===== src/rtl/fetch_pkg.sv =====
// Shared widths and the fetch-queue entry layout for the instruction fetch stage.
package fetch_pkg;
   localparam int XLEN  = 64;
   localparam int ILEN  = 32;
   localparam int DEPTH = 4;
   localparam int PW    = $clog2(DEPTH);
   localparam int CW    = PW + 1;

   typedef struct packed {
      logic [XLEN-1:0] pc;
      logic [ILEN-1:0] instr;
      logic            filled;
   } fetch_entry_t;
endpackage


===== src/rtl/fetch_if.sv =====
// Instruction-memory request/response and fetch-to-decode signals of the IF stage.
interface fetch_if;
   import fetch_pkg::*;

   // valid/ready: a transfer happens on a rising edge where both are high; the
   // sender keeps valid and payload stable until then, and ready may depend on nothing
   // from the same transfer. The response channel has no ready and is in request order.
   logic            imem_req_valid;
   logic            imem_req_ready;
   logic [XLEN-1:0] imem_req_addr;
   logic            imem_resp_valid;
   logic [ILEN-1:0] imem_resp_data;
   logic            if_valid;
   logic [XLEN-1:0] if_pc;
   logic [ILEN-1:0] if_instr;
   logic            id_ready;

   modport master (
      output imem_req_valid, imem_req_addr, if_valid, if_pc, if_instr,
      input  imem_req_ready, imem_resp_valid, imem_resp_data, id_ready
   );

   modport slave (
      input  imem_req_valid, imem_req_addr, if_valid, if_pc, if_instr,
      output imem_req_ready, imem_resp_valid, imem_resp_data, id_ready
   );
endinterface


===== src/rtl/fetch_queue.sv =====
// In-order circular fetch queue: entries are allocated at issue, filled in order by
// memory responses, and popped from the head once filled.
module fetch_queue
   import fetch_pkg::*;
(
   input  logic            clk,
   input  logic            reset,
   input  logic            clear,
   input  logic            alloc,
   input  logic [XLEN-1:0] alloc_pc,
   input  logic            fill,
   input  logic [ILEN-1:0] fill_instr,
   input  logic            pop,
   output logic            head_valid,
   output logic [XLEN-1:0] head_pc,
   output logic [ILEN-1:0] head_instr,
   output logic [CW-1:0]   count,
   output logic [CW-1:0]   unfilled
);
   fetch_entry_t  mem [DEPTH];
   logic [PW-1:0] head, tail, fptr;
   logic [CW-1:0] nfill;

   always_comb begin
      head_valid = (count != '0) & mem[head].filled;
      head_pc    = mem[head].pc;
      head_instr = mem[head].instr;
      unfilled   = count - nfill;
   end

   // fill only ever targets an allocated unfilled slot and alloc a free one, so the
   // three pointers never write the same entry in one cycle.
   always_ff @(posedge clk or posedge reset) begin
      if (reset) begin
         head  <= '0;
         tail  <= '0;
         fptr  <= '0;
         count <= '0;
         nfill <= '0;
         for (int i = 0; i < DEPTH; i++) mem[i] <= '0;
      end else if (clear) begin
         head  <= '0;
         tail  <= '0;
         fptr  <= '0;
         count <= '0;
         nfill <= '0;
         for (int i = 0; i < DEPTH; i++) mem[i].filled <= 1'b0;
      end else begin
         if (alloc) begin
            mem[tail] <= '{pc: alloc_pc, instr: '0, filled: 1'b0};
            tail      <= tail + PW'(1);
         end
         if (fill) begin
            mem[fptr].instr  <= fill_instr;
            mem[fptr].filled <= 1'b1;
            fptr             <= fptr + PW'(1);
         end
         if (pop) head <= head + PW'(1);
         count <= count + CW'(alloc) - CW'(pop);
         nfill <= nfill + CW'(fill) - CW'(pop);
      end
   end
endmodule


===== src/rtl/fetch_stage.sv =====
// IF stage: issues one in-order imem read per accepted PC, buffers returned words and
// hands {pc, instr} to decode; a branch flush discards queued and in-flight reads.
module fetch_stage
   import fetch_pkg::*;
(
   input  logic            clk,
   input  logic            reset,
   input  logic [XLEN-1:0] pc_in,
   output logic            pc_write,
   input  logic            flush,
   fetch_if.master         bus,
   output logic [CW-1:0]   dbg_drop_cnt,
   output logic [CW-1:0]   dbg_count
);
   logic [CW-1:0] count, unfilled, drop_cnt;
   logic [CW:0]   pending;
   logic          req_fire, resp_drop, resp_fill, resp_stray, pop;

   always_comb begin
      bus.imem_req_valid = ~reset & ~flush & (count < CW'(DEPTH));
      bus.imem_req_addr  = pc_in;
      req_fire           = bus.imem_req_valid & bus.imem_req_ready;
      pc_write           = req_fire | (flush & ~reset);
      pop                = bus.if_valid & bus.id_ready;
      resp_drop          = bus.imem_resp_valid & (drop_cnt != '0);
      resp_fill          = bus.imem_resp_valid & (drop_cnt == '0) & (unfilled != '0);
      resp_stray         = bus.imem_resp_valid & (drop_cnt == '0) & (unfilled == '0);
      // Every read still outstanding after this edge becomes a response to discard.
      pending            = {1'b0, unfilled} + {1'b0, drop_cnt}
                         - (CW + 1)'(resp_drop | resp_fill);
      dbg_drop_cnt       = drop_cnt;
      dbg_count          = count;
   end

   always_ff @(posedge clk or posedge reset) begin
      if (reset)          drop_cnt <= '0;
      else if (flush)     drop_cnt <= pending[CW-1:0];
      else if (resp_drop) drop_cnt <= drop_cnt - CW'(1);
   end

   fetch_queue u_queue (
      .clk        (clk),
      .reset      (reset),
      .clear      (flush),
      .alloc      (req_fire),
      .alloc_pc   (pc_in),
      .fill       (resp_fill),
      .fill_instr (bus.imem_resp_data),
      .pop        (pop),
      .head_valid (bus.if_valid),
      .head_pc    (bus.if_pc),
      .head_instr (bus.if_instr),
      .count      (count),
      .unfilled   (unfilled)
   );

   always @(posedge clk) begin
      if (!reset) begin
         assert (!resp_stray) else $error("fetch_stage: imem response with no read outstanding");
         assert (!(flush && pending[CW])) else $error("fetch_stage: drop counter overflow");
      end
   end
endmodule


===== src/flat_wrapper.sv =====
// flat-port wrapper written by rule: the top's interface ports become plain ports
module fetch_stage_flat import fetch_pkg::*;
  (clk, reset, pc_in, pc_write, flush, dbg_drop_cnt, dbg_count, bus_imem_req_valid, bus_imem_req_addr, bus_if_valid, bus_if_pc, bus_if_instr, bus_imem_req_ready, bus_imem_resp_valid, bus_imem_resp_data, bus_id_ready);
  fetch_if bus_i ();
  input  logic clk;
  input  logic reset;
  input  logic [XLEN-1:0] pc_in;
  output logic pc_write;
  input  logic flush;
  output logic [CW-1:0] dbg_drop_cnt;
  output logic [CW-1:0] dbg_count;
  output wire logic [$bits(bus_i.imem_req_valid)-1:0] bus_imem_req_valid;
  output wire logic [$bits(bus_i.imem_req_addr)-1:0] bus_imem_req_addr;
  output wire logic [$bits(bus_i.if_valid)-1:0] bus_if_valid;
  output wire logic [$bits(bus_i.if_pc)-1:0] bus_if_pc;
  output wire logic [$bits(bus_i.if_instr)-1:0] bus_if_instr;
  input wire logic [$bits(bus_i.imem_req_ready)-1:0] bus_imem_req_ready;
  input wire logic [$bits(bus_i.imem_resp_valid)-1:0] bus_imem_resp_valid;
  input wire logic [$bits(bus_i.imem_resp_data)-1:0] bus_imem_resp_data;
  input wire logic [$bits(bus_i.id_ready)-1:0] bus_id_ready;
  assign bus_imem_req_valid = bus_i.imem_req_valid;
  assign bus_imem_req_addr = bus_i.imem_req_addr;
  assign bus_if_valid = bus_i.if_valid;
  assign bus_if_pc = bus_i.if_pc;
  assign bus_if_instr = bus_i.if_instr;
  assign bus_i.imem_req_ready = bus_imem_req_ready;
  assign bus_i.imem_resp_valid = bus_imem_resp_valid;
  assign bus_i.imem_resp_data = bus_imem_resp_data;
  assign bus_i.id_ready = bus_id_ready;
  fetch_stage u_core (.clk(clk), .reset(reset), .pc_in(pc_in), .pc_write(pc_write), .flush(flush), .bus(bus_i), .dbg_drop_cnt(dbg_drop_cnt), .dbg_count(dbg_count));
endmodule

===== config.mk =====
export PLATFORM = asap7
export DESIGN_NAME = fetch_stage_flat
export DESIGN_NICKNAME = d
export VERILOG_FILES = /design/src/rtl/fetch_pkg.sv /design/src/rtl/fetch_if.sv /design/src/rtl/fetch_queue.sv /design/src/rtl/fetch_stage.sv /design/src/flat_wrapper.sv
export SDC_FILE = /design/constraint.sdc
export NUM_CORES = 1
export LEC_CHECK = 0
export BUFFER_PORTS_ARGS = -buffer_cell BUFx2_ASAP7_75t_R
export CAP_MARGIN = 20
export CORE_MARGIN = 0.75
export CORE_UTILIZATION = 40
export CORNER = TC
export CTS_BUF_LIST = BUFx8_ASAP7_75t_R
export DETAILED_ROUTE_END_ITERATION = 8
export PLACE_DENSITY = 0.64
export SLEW_MARGIN = 5
export SYNTH_ARGS = -nofsm -noshare
export SYNTH_HDL_FRONTEND = slang
export SYNTH_SLANG_ARGS = --single-unit

===== constraint.sdc =====
# times in ps, capacitances in fF
create_clock -name clk -period 1470 [get_ports clk]
set_clock_uncertainty 15 [all_clocks]
set_input_delay 0 -clock clk [delete_from_list [all_inputs] [get_ports clk]]
set_output_delay 0 -clock clk [all_outputs]
set_load 2 [all_outputs]

After elaboration in Yosys (flattened, before gate mapping)
Index checks and enable logic that the tools add are counted.
{ "word_totals": {"mem_bits_rw": 0, "reg_bits": 403, "inputBits": 102, "latchBits": 0, "n_memories": 0, "word_cells": 90, "output_inout_bits": 169, "rom_bits": 0} }
{ "op_classes": {"n_mul": 0, "n_reduce_logical": 10, "shifts": 0, "n_addsub": 11, "bitwise": 16, "div_mod_pow": 0, "eq_ne": 0, "n_mux": 29, "n_lt_le_gt_ge": 6} }
{ "ops": {"columns": ["cell", "count"], "rows": [
  ["$bwmux 388", 3],
  ["$mux 388", 3],
  ["$demux 97 s2", 3],
  ["$mux 97", 3],
  ["$bmux 97 s2", 1],
  ["$mux 33", 1],
  ["$mux 2", 6],
  ["$mux 3", 4],
  ["$and 1x1->1", 9],
  ["$ge 3x3->1 const B", 3],
  ["$not 2->3", 3],
  ["$reduce_bool 3->1", 3],
  ["$reduce_bool 2->1", 4],
  ["$add 2x1->2 const B", 3],
  ["$add 3x1->3", 2],
  ["$lt 3x1->1 const B", 2],
  ["$sub 3x1->3", 2],
  ["$sub 3x3->3", 2],
  ["$mux 1", 5],
  ["$add 3x3->3", 1],
  ["$logic_not 3->1", 1],
  ["$lt 3x3->1 const B", 1],
  ["$sub 3x1->3 const B", 1],
  ["$logic_and 1x1->1", 2],
  ["other kinds (2)", 4]
]} }

Logic depth before layout (Yosys ltp)
Gate-level depths: netlist of the first run.
{ "depth": {"ltp_word": 12, "ltp_mapped": 14, "ltp_nobuf": 12} }

Cells and area by module
From an unflattened synthesis of the first run, not the netlist that was laid out.
{ "unflattened": {"hier_cells": 2408, "hier_area_um2": 335.486} }
{ "by_module_without_submodules": {"columns": ["mod", "cells_each", "seq_area_each_um2", "n_inst", "area_each_um2"], "rows": [
  ["fetch_queue", 2297, 151.632, 1, 325.280],
  ["fetch_stage", 111, 1.137, 1, 10.206]
]} }

Worst setup path after synthesis of the first run
Ideal clock, no wire load.
{ "synth_timing": {"path_kind": "input port to flip-flop", "start": "input port reset", "end": "register u_core.u_queue.count[0]", "stages": 5, "setup_slack_ps": -26.5, "arrival_time_ps": 1462.7, "path_buffers": 0, "setup_time_ps": 18.8, "required_time_ps": 1436.2, "path_cell_list": "INVx1 > AND4x1 > XNOR2x2 > XNOR2x2 > AND2x2"} }
{ "synth_between": {"elab_chain_len": 7} }
{ "synth_lines": {"columns": ["item", "line_no", "source"], "rows": [
  ["start, declared", "flat_wrapper.sv:6", "input logic reset;"],
  ["$not 1->1", "fetch_stage.sv:20", "bus.imem_req_valid = ~reset & ~flush & (count < CW'(DEPTH));"],
  ["$and 1x1->1 (2 in series)", "fetch_stage.sv:20", null],
  ["$and 1x1->1", "fetch_stage.sv:22", "req_fire = bus.imem_req_valid & bus.imem_req_ready;"],
  ["$add 3x1->3", "fetch_queue.sv:59", "count <= count + CW'(alloc) - CW'(pop);"],
  ["$sub 3x1->3", "fetch_queue.sv:59", null],
  ["$mux 3", "fetch_queue.sv:41", "end else if (clear) begin"],
  ["end signal, assigned", "fetch_queue.sv:59", null],
  ["end, declared", "fetch_queue.sv:17", "output logic [CW-1:0] count,"]
]} }
Every way passes these cells.
A chain may end at the register's enable or synchronous reset.

Worst setup path after layout of the first run
{ "layout_timing": {"start": "register u_core.u_queue.nfill[0]", "end": "register u_core.u_queue.mem[111] (netlist name)"} }
{ "layout_between": {"elab_chain_len": 4} }
{ "layout_lines": {"columns": ["item", "line_no", "source"], "rows": [
  ["start, declared", "fetch_queue.sv:22", "logic [CW-1:0] nfill;"],
  ["start signal, assigned", "fetch_queue.sv:60", "nfill <= nfill + CW'(fill) - CW'(pop);"],
  ["$sub 3x3->3", "fetch_queue.sv:28", "unfilled = count - nfill;"],
  ["$reduce_bool 3->1", "fetch_stage.sv:26", "resp_fill = bus.imem_resp_valid & (drop_cnt == '0) & (unfilled != '0);"],
  ["$and 1x1->1", "fetch_stage.sv:26", null],
  ["$mux 388", "fetch_queue.sv:53", "if (fill) begin"],
  ["end signal, assigned by index", "fetch_queue.sv:50", "mem[tail] <= '{pc: alloc_pc, instr: '0, filled: 1'b0};"],
  ["end, declared", "fetch_queue.sv:20", "fetch_entry_t mem [DEPTH];"]
]} }
Every way passes these cells.

==> impl_metrics.env, run 1 <==
export IMPL_worst_path_max_fanout=32
export IMPL_tightest_slew_ps=354
export IMPL_avgSynthCellArea_um2=0.148
export IMPL_drt_vias_per_instance=6.75
export IMPL_tritoncts="built"
export IMPL_cts_htree_levels=2
export IMPL_clk_latency_ps=91
export IMPL_run_status="finished, violations left"
export IMPL_min_to="u_core.u_queue.tail[1]"
export IMPL_synth_flop_cell="DFFASRHQNx1"
export IMPL_cpPeakStageDelay_ps=136
export IMPL_grt_overflow=0
export IMPL_synthAdderAreaFrac_pct=0.309
export IMPL_drt_initial_drc_count=520
export IMPL_syn_area_um2=307
export IMPL_die_x_um=29.2
export IMPL_post_cts_setup_buffers=0
export IMPL_min_path_type="in2reg"
export IMPL_hp_start="bus_imem_req_ready"
export IMPL_post_route_min_period_ps=531
export IMPL_synth_compound_area_share_pct=25.5
export IMPL_ant_nets=0
export IMPL_synthTopCellsByArea="DFFASRHQNx1 (50%), NAND2x1 (10%), OA21x2 (8.7%)"
export IMPL_drc=0
export IMPL_layout_drive_gt1_share_pct=48.1
export IMPL_nets=3321
export IMPL_yosysWarningCount=1
export IMPL_core_um2=761
export IMPL_critPathBufInv=2
export IMPL_synth_cell_types=34
export IMPL_clock_sinks=403
export IMPL_yosys_area_share_simple_pct=14.6
export IMPL_slew_headroom_pct=-10.6
export IMPL_synth_comb_area_leader="compound AO/OA/AOI/OAI gates"
export IMPL_rsz0062_at_grt="false"
export IMPL_vias=23671
export IMPL_io_pins=271
export IMPL_synth_xor_area_share_pct=0.847
export IMPL_hold_buffers=580
export IMPL_worst_setup_path_type="reg2reg"
export IMPL_syn_inst=2074
export IMPL_drv_cap=0
export IMPL_finalMaxSlewViolations=85
export IMPL_dpl_hpwl_um=3960
export IMPL_place_area_um2=336
export IMPL_max_freq_ghz=1.88
export IMPL_cp_slowest_cell="AND4x1"
export IMPL_r2r_cells=9
export IMPL_area_growth_pct=28.9
export IMPL_violations="max-slew violations"
export IMPL_tns_ps=0
export IMPL_track_usage_pct=10.2
export IMPL_gp_congestion=0.532
export IMPL_hold_viol=0
export IMPL_setup_violations=0
export IMPL_grt_pass1_wl_um=11500
export IMPL_r2r_end="u_core.u_queue.mem[111]"
export IMPL_required_ps=1523
export IMPL_vdd_drop_max_v=0.000812
export IMPL_cp_arrival_ps=584
export IMPL_wl_per_cell_um=2.09
export IMPL_whs_ps=5.40
export IMPL_rows=102
export IMPL_grt_max_degree=120
export IMPL_layout_cells_non_filler=3509
export IMPL_power_density_nw_per_um2=2280
export IMPL_dpl_cell_count=2800
export IMPL_die_area_um2=852
export IMPL_endpoint_kind="flip-flop"
export IMPL_chipHeight_um=29.2
export IMPL_cts_root_buf="BUFx8"
export IMPL_cp_top_family="simple AND/OR/NAND/NOR gates"
export IMPL_synth_top_area_share_pct=49.8
export IMPL_cts_buffers=51
export IMPL_timing_final_crit_share_pct=36.1
export IMPL_reg2reg_slack_ps=939
export IMPL_async_flop_share_pct=100
export IMPL_cp_start_kind="flip-flop"
export IMPL_totalWireLength_um=7320
export IMPL_clockBufferDepth=3
export IMPL_firstDrtPassIters=4
export IMPL_p_leak_nw=314
export IMPL_reg2reg_from="u_core.u_queue.nfill[0]"
export IMPL_synth_seq_cells=403
export IMPL_grt_pass1_vias=22246
export IMPL_io_buffers=270
export IMPL_hold_depth=6
export IMPL_synth_area_leader_cell="DFFASRHQNx1"
export IMPL_crit_chain="INVx1 > AND2x2 > FAx1 > XNOR2x1 > XNOR2x2 > AOI21x1 > AND4x1 > AO22x2 > BUFx2"
export IMPL_diodes=0
export IMPL_clk_pin_slew_ps=15
export IMPL_fin_area_um2=395
export IMPL_ys_seq_area_share_pct=49.8
export IMPL_initial_core_util_pct=40.3
[synthesized netlist by cell type, types with 12 or more instances]
cell,number
AO21x1,139
AO22x2,120
BUFx2,171
BUFx3,29
BUFx6f,15
DFFASRHQNx1,403
INVx1,214
NAND2x1,364
NOR2x1,39
OA211x2,101
OA21x2,261
OAI21x1,67
OR2x2,68
XNOR2x2,12
[how the worst max path moves through the flow]
stage / slack (ps) / end / startpoint / cells after the start
6_report: 939 / u_core.u_queue.mem[111] / u_core.u_queue.nfill[0] / 9
5_1_grt: 919 / u_core.u_queue.mem[111] / u_core.u_queue.nfill[0] / 9
4_1_cts: 942 / u_core.u_queue.mem[111] / u_core.u_queue.nfill[0] / 9
3_5_place_dp: 960 / u_core.u_queue.mem[108] / u_core.u_queue.nfill[0] / 8
3_3_place_gp: 964 / u_core.u_queue.mem[105] / u_core.u_queue.nfill[0] / 8
2_1_floorplan: 636 / u_core.u_queue.count[0] / reset / 5
[stage by stage]
| stage | setup slack, ps | utilization [%] | total power [W] |
|---|---|---|---|
| 2_1_floorplan | 636 | - | 0.000545 |
| 3_3_place_gp | 964 | 44.1 | 0.000587 |
| 3_5_place_dp | 960 | 44.1 | 0.000590 |
| 4_1_cts | 942 | 51.4 | 0.000900 |
| 5_1_grt | 919 | 51.9 | 0.000932 |
| 6_report | 939 | 51.9 | 0.000901 |
[metal layers]
layer / global-route usage (%) / vias to the layer above / wire length [um]
M7: 0 / - / 0
M6: 0 / 0 / 0
M5: 1.90 / 2 / 190
M4: 2.07 / 235 / 684
M3: 21.6 / 1443 / 3750
M2: 23.9 / 13316 / 2690
M1: - / 8675 / -
[logic make-up (layout without fill, tap and decap cells)]
group,Yosys count,after routing
other,1,403
DFF,403,403
AOI/OAI and AO/OA,706,706
and+or+nand+nor,508,508
adders and majority gates,5,5
xor gates and xnor gates,16,16
buffers and inverters,435,1212
[registers in the layout (all words and copies together) (netlist names)]
register / count
u_core.u_queue.fptr: 2
u_core.dbg_drop_cnt: 3
u_core.u_queue.count: 3
u_core.u_queue.head: 2
u_core.u_queue.tail: 2
u_core.u_queue.mem: 388
u_core.u_queue.nfill: 3
[cell type report]
class / count / area [um^2]
Clock buffer: 68 / 11.9
Clock inverter: 23 / 1.50
Fill cell: 3689 / 366
Inverter: 215 / 9.56
Multi-Input combinational cell: 1235 / 127
Sequential cell: 403 / 153
Tap cell: 256 / 7.46
Tie cell: 403 / 17.6
Timing Repair Buffer: 906 / 67.7
[cells in the final DEF (no fill, tap or decap), types with 39 or more instances in the layout]
master	n
AO21x1	139
AO22x2	120
BUFx2	885
BUFx8	69
DFFASRHQNx1	403
INVx1	227
NAND2x1	364
NOR2x1	39
OA211x2	101
OA21x2	261
OAI21x1	67
OR2x2	68
TIEHIx1	403
[report_power, final]
group / internal [W] / switching (W) / leakage, nW
Clock: 0.000159 / 0.000121 / 17.3
Sequential: 0.000332 / 0.0000381 / 71.4
Combinational: 0.000144 / 0.000107 / 225
Total: 0.000635 / 0.000266 / 314
[worst register-to-register path, stage by stage, from the launching register on]
cell	delay, ps
DFFASRHQNx1	87
INVx1	23
AND2x2	27
FAx1	27
XNOR2x1	29
XNOR2x2	49
AOI21x1	45
AND4x1	137
AO22x2	55
BUFx2	19
(Power assumes the default switching activity.)
==> inputs of run 2 (changes only) <==
--- a/config.mk
+++ b/config.mk
@@ -5,6 +5,7 @@
 export SDC_FILE = /design/constraint.sdc
 export NUM_CORES = 1
 export LEC_CHECK = 0
+export ABC_AREA = 1
 export BUFFER_PORTS_ARGS = -buffer_cell BUFx2_ASAP7_75t_R
 export CAP_MARGIN = 20
 export CORE_MARGIN = 0.75
@@ -12,7 +13,7 @@
 export CORNER = TC
 export CTS_BUF_LIST = BUFx8_ASAP7_75t_R
 export DETAILED_ROUTE_END_ITERATION = 8
-export PLACE_DENSITY = 0.64
+export PLACE_DENSITY = 0.62
 export SLEW_MARGIN = 5
 export SYNTH_ARGS = -nofsm -noshare
 export SYNTH_HDL_FRONTEND = slang
==> constraint.sdc (replaced) <==
# times in ps, capacitances in fF
create_clock -name clk -period 530 [get_ports clk]
set_clock_uncertainty 15 [all_clocks]
set_input_delay 0 -clock clk [delete_from_list [all_inputs] [get_ports clk]]
set_output_delay 0 -clock clk [all_outputs]
set_load 2 [all_outputs]
==> impl_metrics.env, run 2 <==
export IMPL_run_status="finished, violations left"
export IMPL_violations="max-slew violations"
export IMPL_vias=25950
export IMPL_required_ps=585
export IMPL_diodes=0
export IMPL_power_density_nw_per_um2=7070
export IMPL_largest_reg_flops=388
export IMPL_worst_path_max_fanout=35
export IMPL_die_x_um=30.1
export IMPL_vdd_drop_max_v=0.00253
export IMPL_endpoint_kind="flip-flop"
export IMPL_finalMaxSlewViolations=49
export IMPL_layout_commonest_cell="BUFx2"
export IMPL_pre_cts_slack_ps=59.8
export IMPL_cts_root_buf="BUFx8"
export IMPL_totalWireLength_um=8020
export IMPL_yosysMostFrequentCell="AO21x1"
export IMPL_hold_buffers=625
export IMPL_clk_pin_slew_ps=14
export IMPL_grt_pass1_wl_um=12700
export IMPL_drt_vias_per_instance=6.92
export IMPL_post_cts_setup_buffers=0
export IMPL_layout_cells_non_filler=3751
export IMPL_ant_nets=0
export IMPL_tritoncts="built"
export IMPL_drv_cap=0
export IMPL_io_buffers=270
export IMPL_syn_inst=2299
export IMPL_grt_pass1_vias=24818
export IMPL_wl_per_cell_um=2.14
export IMPL_core_um2=810
export IMPL_synth_seq_cells=403
export IMPL_synthTopCellsByArea="DFFASRHQNx1 (47%), AO21x1 (17%), AOI21x1 (9.3%)"
export IMPL_r2r_end="u_core.u_queue.mem[210]"
export IMPL_initial_core_util_pct=40.5
export IMPL_cp_start_kind="flip-flop"
export IMPL_max_freq_ghz=2.06
export IMPL_setup_ws_ps=44.9
export IMPL_cp_arrival_ps=540
export IMPL_worst_setup_path_type="reg2reg"
export IMPL_die_area_um2=907
export IMPL_synthAdderAreaFrac_pct=0.249
export IMPL_avgSynthCellArea_um2=0.143
export IMPL_r2r_cells=12
export IMPL_synth_compound_area_share_pct=27.1
export IMPL_hold_viol=0
export IMPL_rows=105
export IMPL_synth_xor_area_share_pct=0.543
export IMPL_p_leak_nw=321
export IMPL_clk_latency_ps=89
export IMPL_area_growth_pct=26.7
export IMPL_grt_max_degree=193
export IMPL_grt_overflow=0
export IMPL_reg2reg_slack_ps=45
export IMPL_tns_ps=0
export IMPL_chipHeight_um=30.1
export IMPL_synth_comb_area_leader="compound AO/OA/AOI/OAI gates"
export IMPL_synth_flop_cell="DFFASRHQNx1"
export IMPL_drc=0
export IMPL_synth_common_cells="AO21x1 (648), DFFASRHQNx1 (403), NOR2x1 (278)"
export IMPL_ys_seq_area_share_pct=46.6
export IMPL_final_cell_mix="BUFx2 (908), AO21x1 (648), DFFASRHQNx1 (403), TIEHIx1 (403), NOR2x1 (278)"
export IMPL_dpl_hpwl_um=4420
export IMPL_min_path_type="in2async"
export IMPL_synth_cell_types=32
export IMPL_clockBufferDepth=3
export IMPL_post_route_min_period_ps=485
export IMPL_timing_final_crit_share_pct=91.5
export IMPL_synth_area_leader_cell="DFFASRHQNx1"
export IMPL_gp_congestion=0.530
export IMPL_synth_top_area_share_pct=46.6
export IMPL_layout_drive_gt1_share_pct=34.1
export IMPL_cts_buffers=51
export IMPL_tightest_slew_ps=351
export IMPL_setup_violations=0
export IMPL_firstDrtPassIters=4
export IMPL_total_power_w=0.00294
export IMPL_clock_sinks=403
export IMPL_yosys_area_share_simple_pct=18.1
export IMPL_rsz0062_at_grt="false"
export IMPL_io_pins=271
export IMPL_yosysWarningCount=1
export IMPL_reg2reg_from="u_core.u_queue.count[0]"
export IMPL_dpl_cell_count=3021
export IMPL_drt_initial_drc_count=416
export IMPL_cts_htree_levels=2
export IMPL_slew_headroom_pct=-9.61
export IMPL_track_usage_pct=10.5
export IMPL_syn_area_um2=328
export IMPL_async_flop_share_pct=100
export IMPL_regMostFlops="u_core.u_queue.mem"
export IMPL_nets=3559
## run 2: cell count changes after synthesis, moves of 67 or more
cell / before / now
OA211x2: 101 / 0
INVx1: 214 / 21
NAND2x1: 364 / 110
AO22x2: 120 / 0
OR2x2: 68 / 1
OA21x2: 261 / 8
AOI21x1: 4 / 260
OR3x1: 5 / 129
AND2x2: 11 / 134
NOR2x1: 39 / 278
AO21x1: 139 / 648
## run 2: stage by stage
step	hold slack, ps	instance area [um^2]	utilization (%)
3_5_place_dp	7.89	356	43.9
5_1_grt	0.520	415	51.3
3_3_place_gp	10.0	356	43.9
2_1_floorplan	-7.10	345	-
4_1_cts	-68.0	414	51.1
6_report	3.23	415	51.3
## run 2: worst max path at each step
stage | from | end | slack (ps) | cells after the start
2_1_floorplan | reset | u_core.u_queue.count[1] | 4 | 9
5_1_grt | u_core.u_queue.count[0] | u_core.u_queue.mem[210] | 30 | 12
6_report | u_core.u_queue.count[0] | u_core.u_queue.mem[210] | 45 | 12
3_3_place_gp | u_core.u_queue.count[0] | u_core.dbg_drop_cnt[2] | 59 | 14
3_5_place_dp | u_core.u_queue.count[0] | u_core.dbg_drop_cnt[2] | 60 | 14
4_1_cts | u_core.u_queue.count[0] | u_core.u_queue.mem[295] | 56 | 12
## run 2: worst max-delay path, stage by stage (launching register included)
cell and delay [ps]:
DFFASRHQNx1 63, INVx1 31, NOR2x1 21, FAx1 34, INVx1 18, AOI21x1 21, OAI21x1 21, NAND2x2 40
NOR2x2 52, BUFx6f 46, OR3x1 45, AOI21x1 13, BUFx2 19
## run 2: area by class of cell
cell class,instances,area (um^2)
Multi-Input combinational cell,1611,151
Clock buffer,61,10.7
Timing Repair Buffer,958,73.0
Sequential cell,403,153
Tie cell,403,17.6
Tap cell,263,7.67
Fill cell,4104,395
Clock inverter,27,1.39
Inverter,25,1.39
## run 2: logic make-up (layout without fill, tap and decap cells)
logic type	count (synthesis)	in the layout
adders and majority gates	4	4
buffers and inverters	284	1071
AOI/OAI and AO/OA	925	925
and+or+nand+nor	671	671
other	1	403
DFF	403	403
xor gates and xnor gates	11	11
## run 2: report_power, final
part	leakage (nW)	switching [W]	internal, W
logic	228	0.000420	0.000536
registers	77.1	0.000149	0.00110
clock network	15.6	0.000331	0.000399
## run 2: metal layers
| metal | vias to the layer above | routed length (um) | track usage [%] |
|---|---|---|---|
| M7 | - | 0 | 0 |
| M1 | 9607 | - | - |
| M6 | 2 | 0 | 0 |
| M5 | 2 | 205 | 1.84 |
| M2 | 14546 | 2890 | 24.7 |
| M4 | 223 | 806 | 1.99 |
| M3 | 1570 | 4120 | 22.7 |
==> inputs of run 3 (changes only) <==
--- a/config.mk
+++ b/config.mk
@@ -14,6 +14,7 @@
 export CTS_BUF_LIST = BUFx8_ASAP7_75t_R
 export DETAILED_ROUTE_END_ITERATION = 8
 export PLACE_DENSITY = 0.62
+export RECOVER_POWER = 100
 export SLEW_MARGIN = 5
 export SYNTH_ARGS = -nofsm -noshare
 export SYNTH_HDL_FRONTEND = slang
==> impl_metrics.env, run 3 (synthesis results as in run 2) <==
export IMPL_min_path_type="in2reg"
export IMPL_io_pins=271
export IMPL_die_x_um=30.1
export IMPL_run_status="finished, violations left"
export IMPL_busiest_layer="M2"
export IMPL_initial_core_util_pct=40.5
export IMPL_cts_root_buf="BUFx8"
export IMPL_chipHeight_um=30.1
export IMPL_core_um2=810
export IMPL_slew_headroom_pct=-149
export IMPL_clock_sinks=403
export IMPL_cts_buffers=51
export IMPL_worst_path_max_fanout=61
export IMPL_hold_viol=0
export IMPL_cts_htree_levels=2
export IMPL_tns_ps=0
export IMPL_largest_reg_flops=388
export IMPL_seq_area_um2=153
export IMPL_tightest_slew_ps=797
export IMPL_finalMaxSlewViolations=329
export IMPL_worst_setup_path_type="in2reg"
export IMPL_drt_vias_per_instance=6.90
export IMPL_cp_slowest_cell="BUFx2"
export IMPL_diodes=0
export IMPL_whs_ps=5.73
export IMPL_grt_pass1_wl_um=12700
export IMPL_totalWireLength_um=8010
export IMPL_cpMostUsedCell="BUFx2"
export IMPL_wl_m4_um=813
export IMPL_grtUsagem2_pct=24.7
export IMPL_crit_chain="BUFx2 > BUFx2 > BUFx2 > BUFx4 > BUFx8 > INVx1 > AND3x1 > AND2x2 > AND3x1 > BUFx2 > NOR2x1 > AO21x1"
export IMPL_hold_depth=7
export IMPL_hp_start="bus_imem_req_ready"
export IMPL_timing_final_crit_share_pct=96.7
export IMPL_grt_max_degree=193
export IMPL_post_route_util_pct=51.1
export IMPL_p_leak_nw=317
export IMPL_nets=3559
export IMPL_violations="max-capacitance violations, max-slew violations"
export IMPL_die_area_um2=907
export IMPL_post_route_min_period_ps=513
export IMPL_wl_m2_um=2890
export IMPL_vdd_drop_max_v=0.00252
export IMPL_cp_top_family="buffers and inverters"
export IMPL_layout_drive_gt1_share_pct=34.0
export IMPL_drt_initial_drc_count=466
export IMPL_clk_latency_ps=89
export IMPL_crit_start="flush"
export IMPL_clk_pin_slew_ps=14
export IMPL_final_cell_mix="BUFx2 (934), AO21x1 (648), DFFASRHQNx1 (403), TIEHIx1 (403), NOR2x1 (280)"
export IMPL_power_density_nw_per_um2=7100
export IMPL_required_ps=595
export IMPL_nFillCells=4123
export IMPL_setup_violations=0
export IMPL_dpl_hpwl_um=4420
export IMPL_track_usage_pct=10.5
export IMPL_area_growth_pct=26.2
export IMPL_rows=105
export IMPL_endpoint_kind="flip-flop"
export IMPL_grtUsagem4_pct=1.99
export IMPL_grt_pass1_vias=24818
export IMPL_wl_per_cell_um=2.14
export IMPL_layout_commonest_cell="BUFx2"
export IMPL_firstDrtPassIters=4
export IMPL_regMostFlops="u_core.u_queue.mem"
export IMPL_r2r_cells=12
export IMPL_cp_depth=12
export IMPL_vias=25882
export IMPL_max_freq_ghz=1.95
export IMPL_cp_start_kind="input pin"
export IMPL_drc=0
export IMPL_gr_usage_m3_pct=22.7
export IMPL_multi_input_area_um2=151
export IMPL_drv_cap=1
export IMPL_ant_nets=0
export IMPL_cp_arrival_ps=577
export IMPL_clockBufferDepth=3
export IMPL_critPathBufInv=7
export IMPL_tritoncts="built"
export IMPL_rsz0062_at_grt="false"
export IMPL_wl_m3_um=4100
export IMPL_gp_congestion=0.530
export IMPL_io_buffers=270
export IMPL_grt_overflow=0
export IMPL_cpPeakStageDelay_ps=92
export IMPL_reg2reg_from="u_core.u_queue.count[0]"
run 3: cell types whose count changed in the layout (fill, tap and decap cells not counted), moves of 2 or more:
cell    delta
BUFx2     +26
BUFx6f     -6
BUFx3     -17
NOR2x2     -2
INVx1      +2
BUFx8      -2
NOR2x1     +2
run 3: path summary, 6_finish.rpt:
path / to / slack, ps
max in group asynchronous: u_core.u_queue.mem[168] / 131
min: u_core.u_queue.tail[0] / 6
min in group asynchronous: u_core.u_queue.mem[350] / 49
min reg2reg: u_core.u_queue.mem[203] / 58
max reg2reg: u_core.u_queue.mem[108] / 41
max: u_core.u_queue.mem[47] / 17
run 3: worst reg2reg max path, stage by stage, from the launching register on:
cell and delay [ps]:
DFFASRHQNx1 63, INVx1 31, NOR2x1 22, FAx1 33
INVx1 18, AOI21x1 21, OAI21x1 22, NAND2x2 38
NOR2x1 74, BUFx6f 52, OR3x1 50, AOI21x1 14
BUFx2 19
run 3: timing repair:
item | in CTS | in global routing
setup endpoints to repair | 0 | 0
hold buffers | 625 | 16
setup buffers | 0 | 0
endpoints found under the hold margin | 574 | 16
run 3: power breakdown:
part	switching, W	total, W	internal (W)
logic	0.000419	0.000952	0.000533
clock network	0.000331	0.000730	0.000399
registers	0.000149	0.00125	0.00111
run 3: final cells by class:
class,count,share of cell area [%]
clock buffer,61,2.58
clock inverter,27,0.335
inverter,25,0.293
multi-input combinational,1611,36.4
sequential,403,36.9
tap,263,1.85
tie,403,4.26
timing repair buffer,958,17.3
run 3: routing by layer:
metal / part of all wire [%] / vias to the layer above
M1: - / 9607
M2: 36 / 14440
M3: 51 / 1604
M4: 10 / 231
M5: 2.6 / 0
M6: 0 / 0
M7: 0 / -
run 3: through the flow:
step | total power (W) | setup WS (ps) | instance area [um^2] | std cells
4_1_cts | 0.00294 | 56.4 | 414 | 3734
3_3_place_gp | 0.00208 | 59.1 | 356 | 3021
3_5_place_dp | 0.00209 | 59.8 | 356 | 3021
2_1_floorplan | 0.00193 | 3.92 | 345 | 2701
5_1_grt | 0.00304 | 17.7 | 414 | 3751
6_report | 0.00294 | 17.4 | 414 | 3751
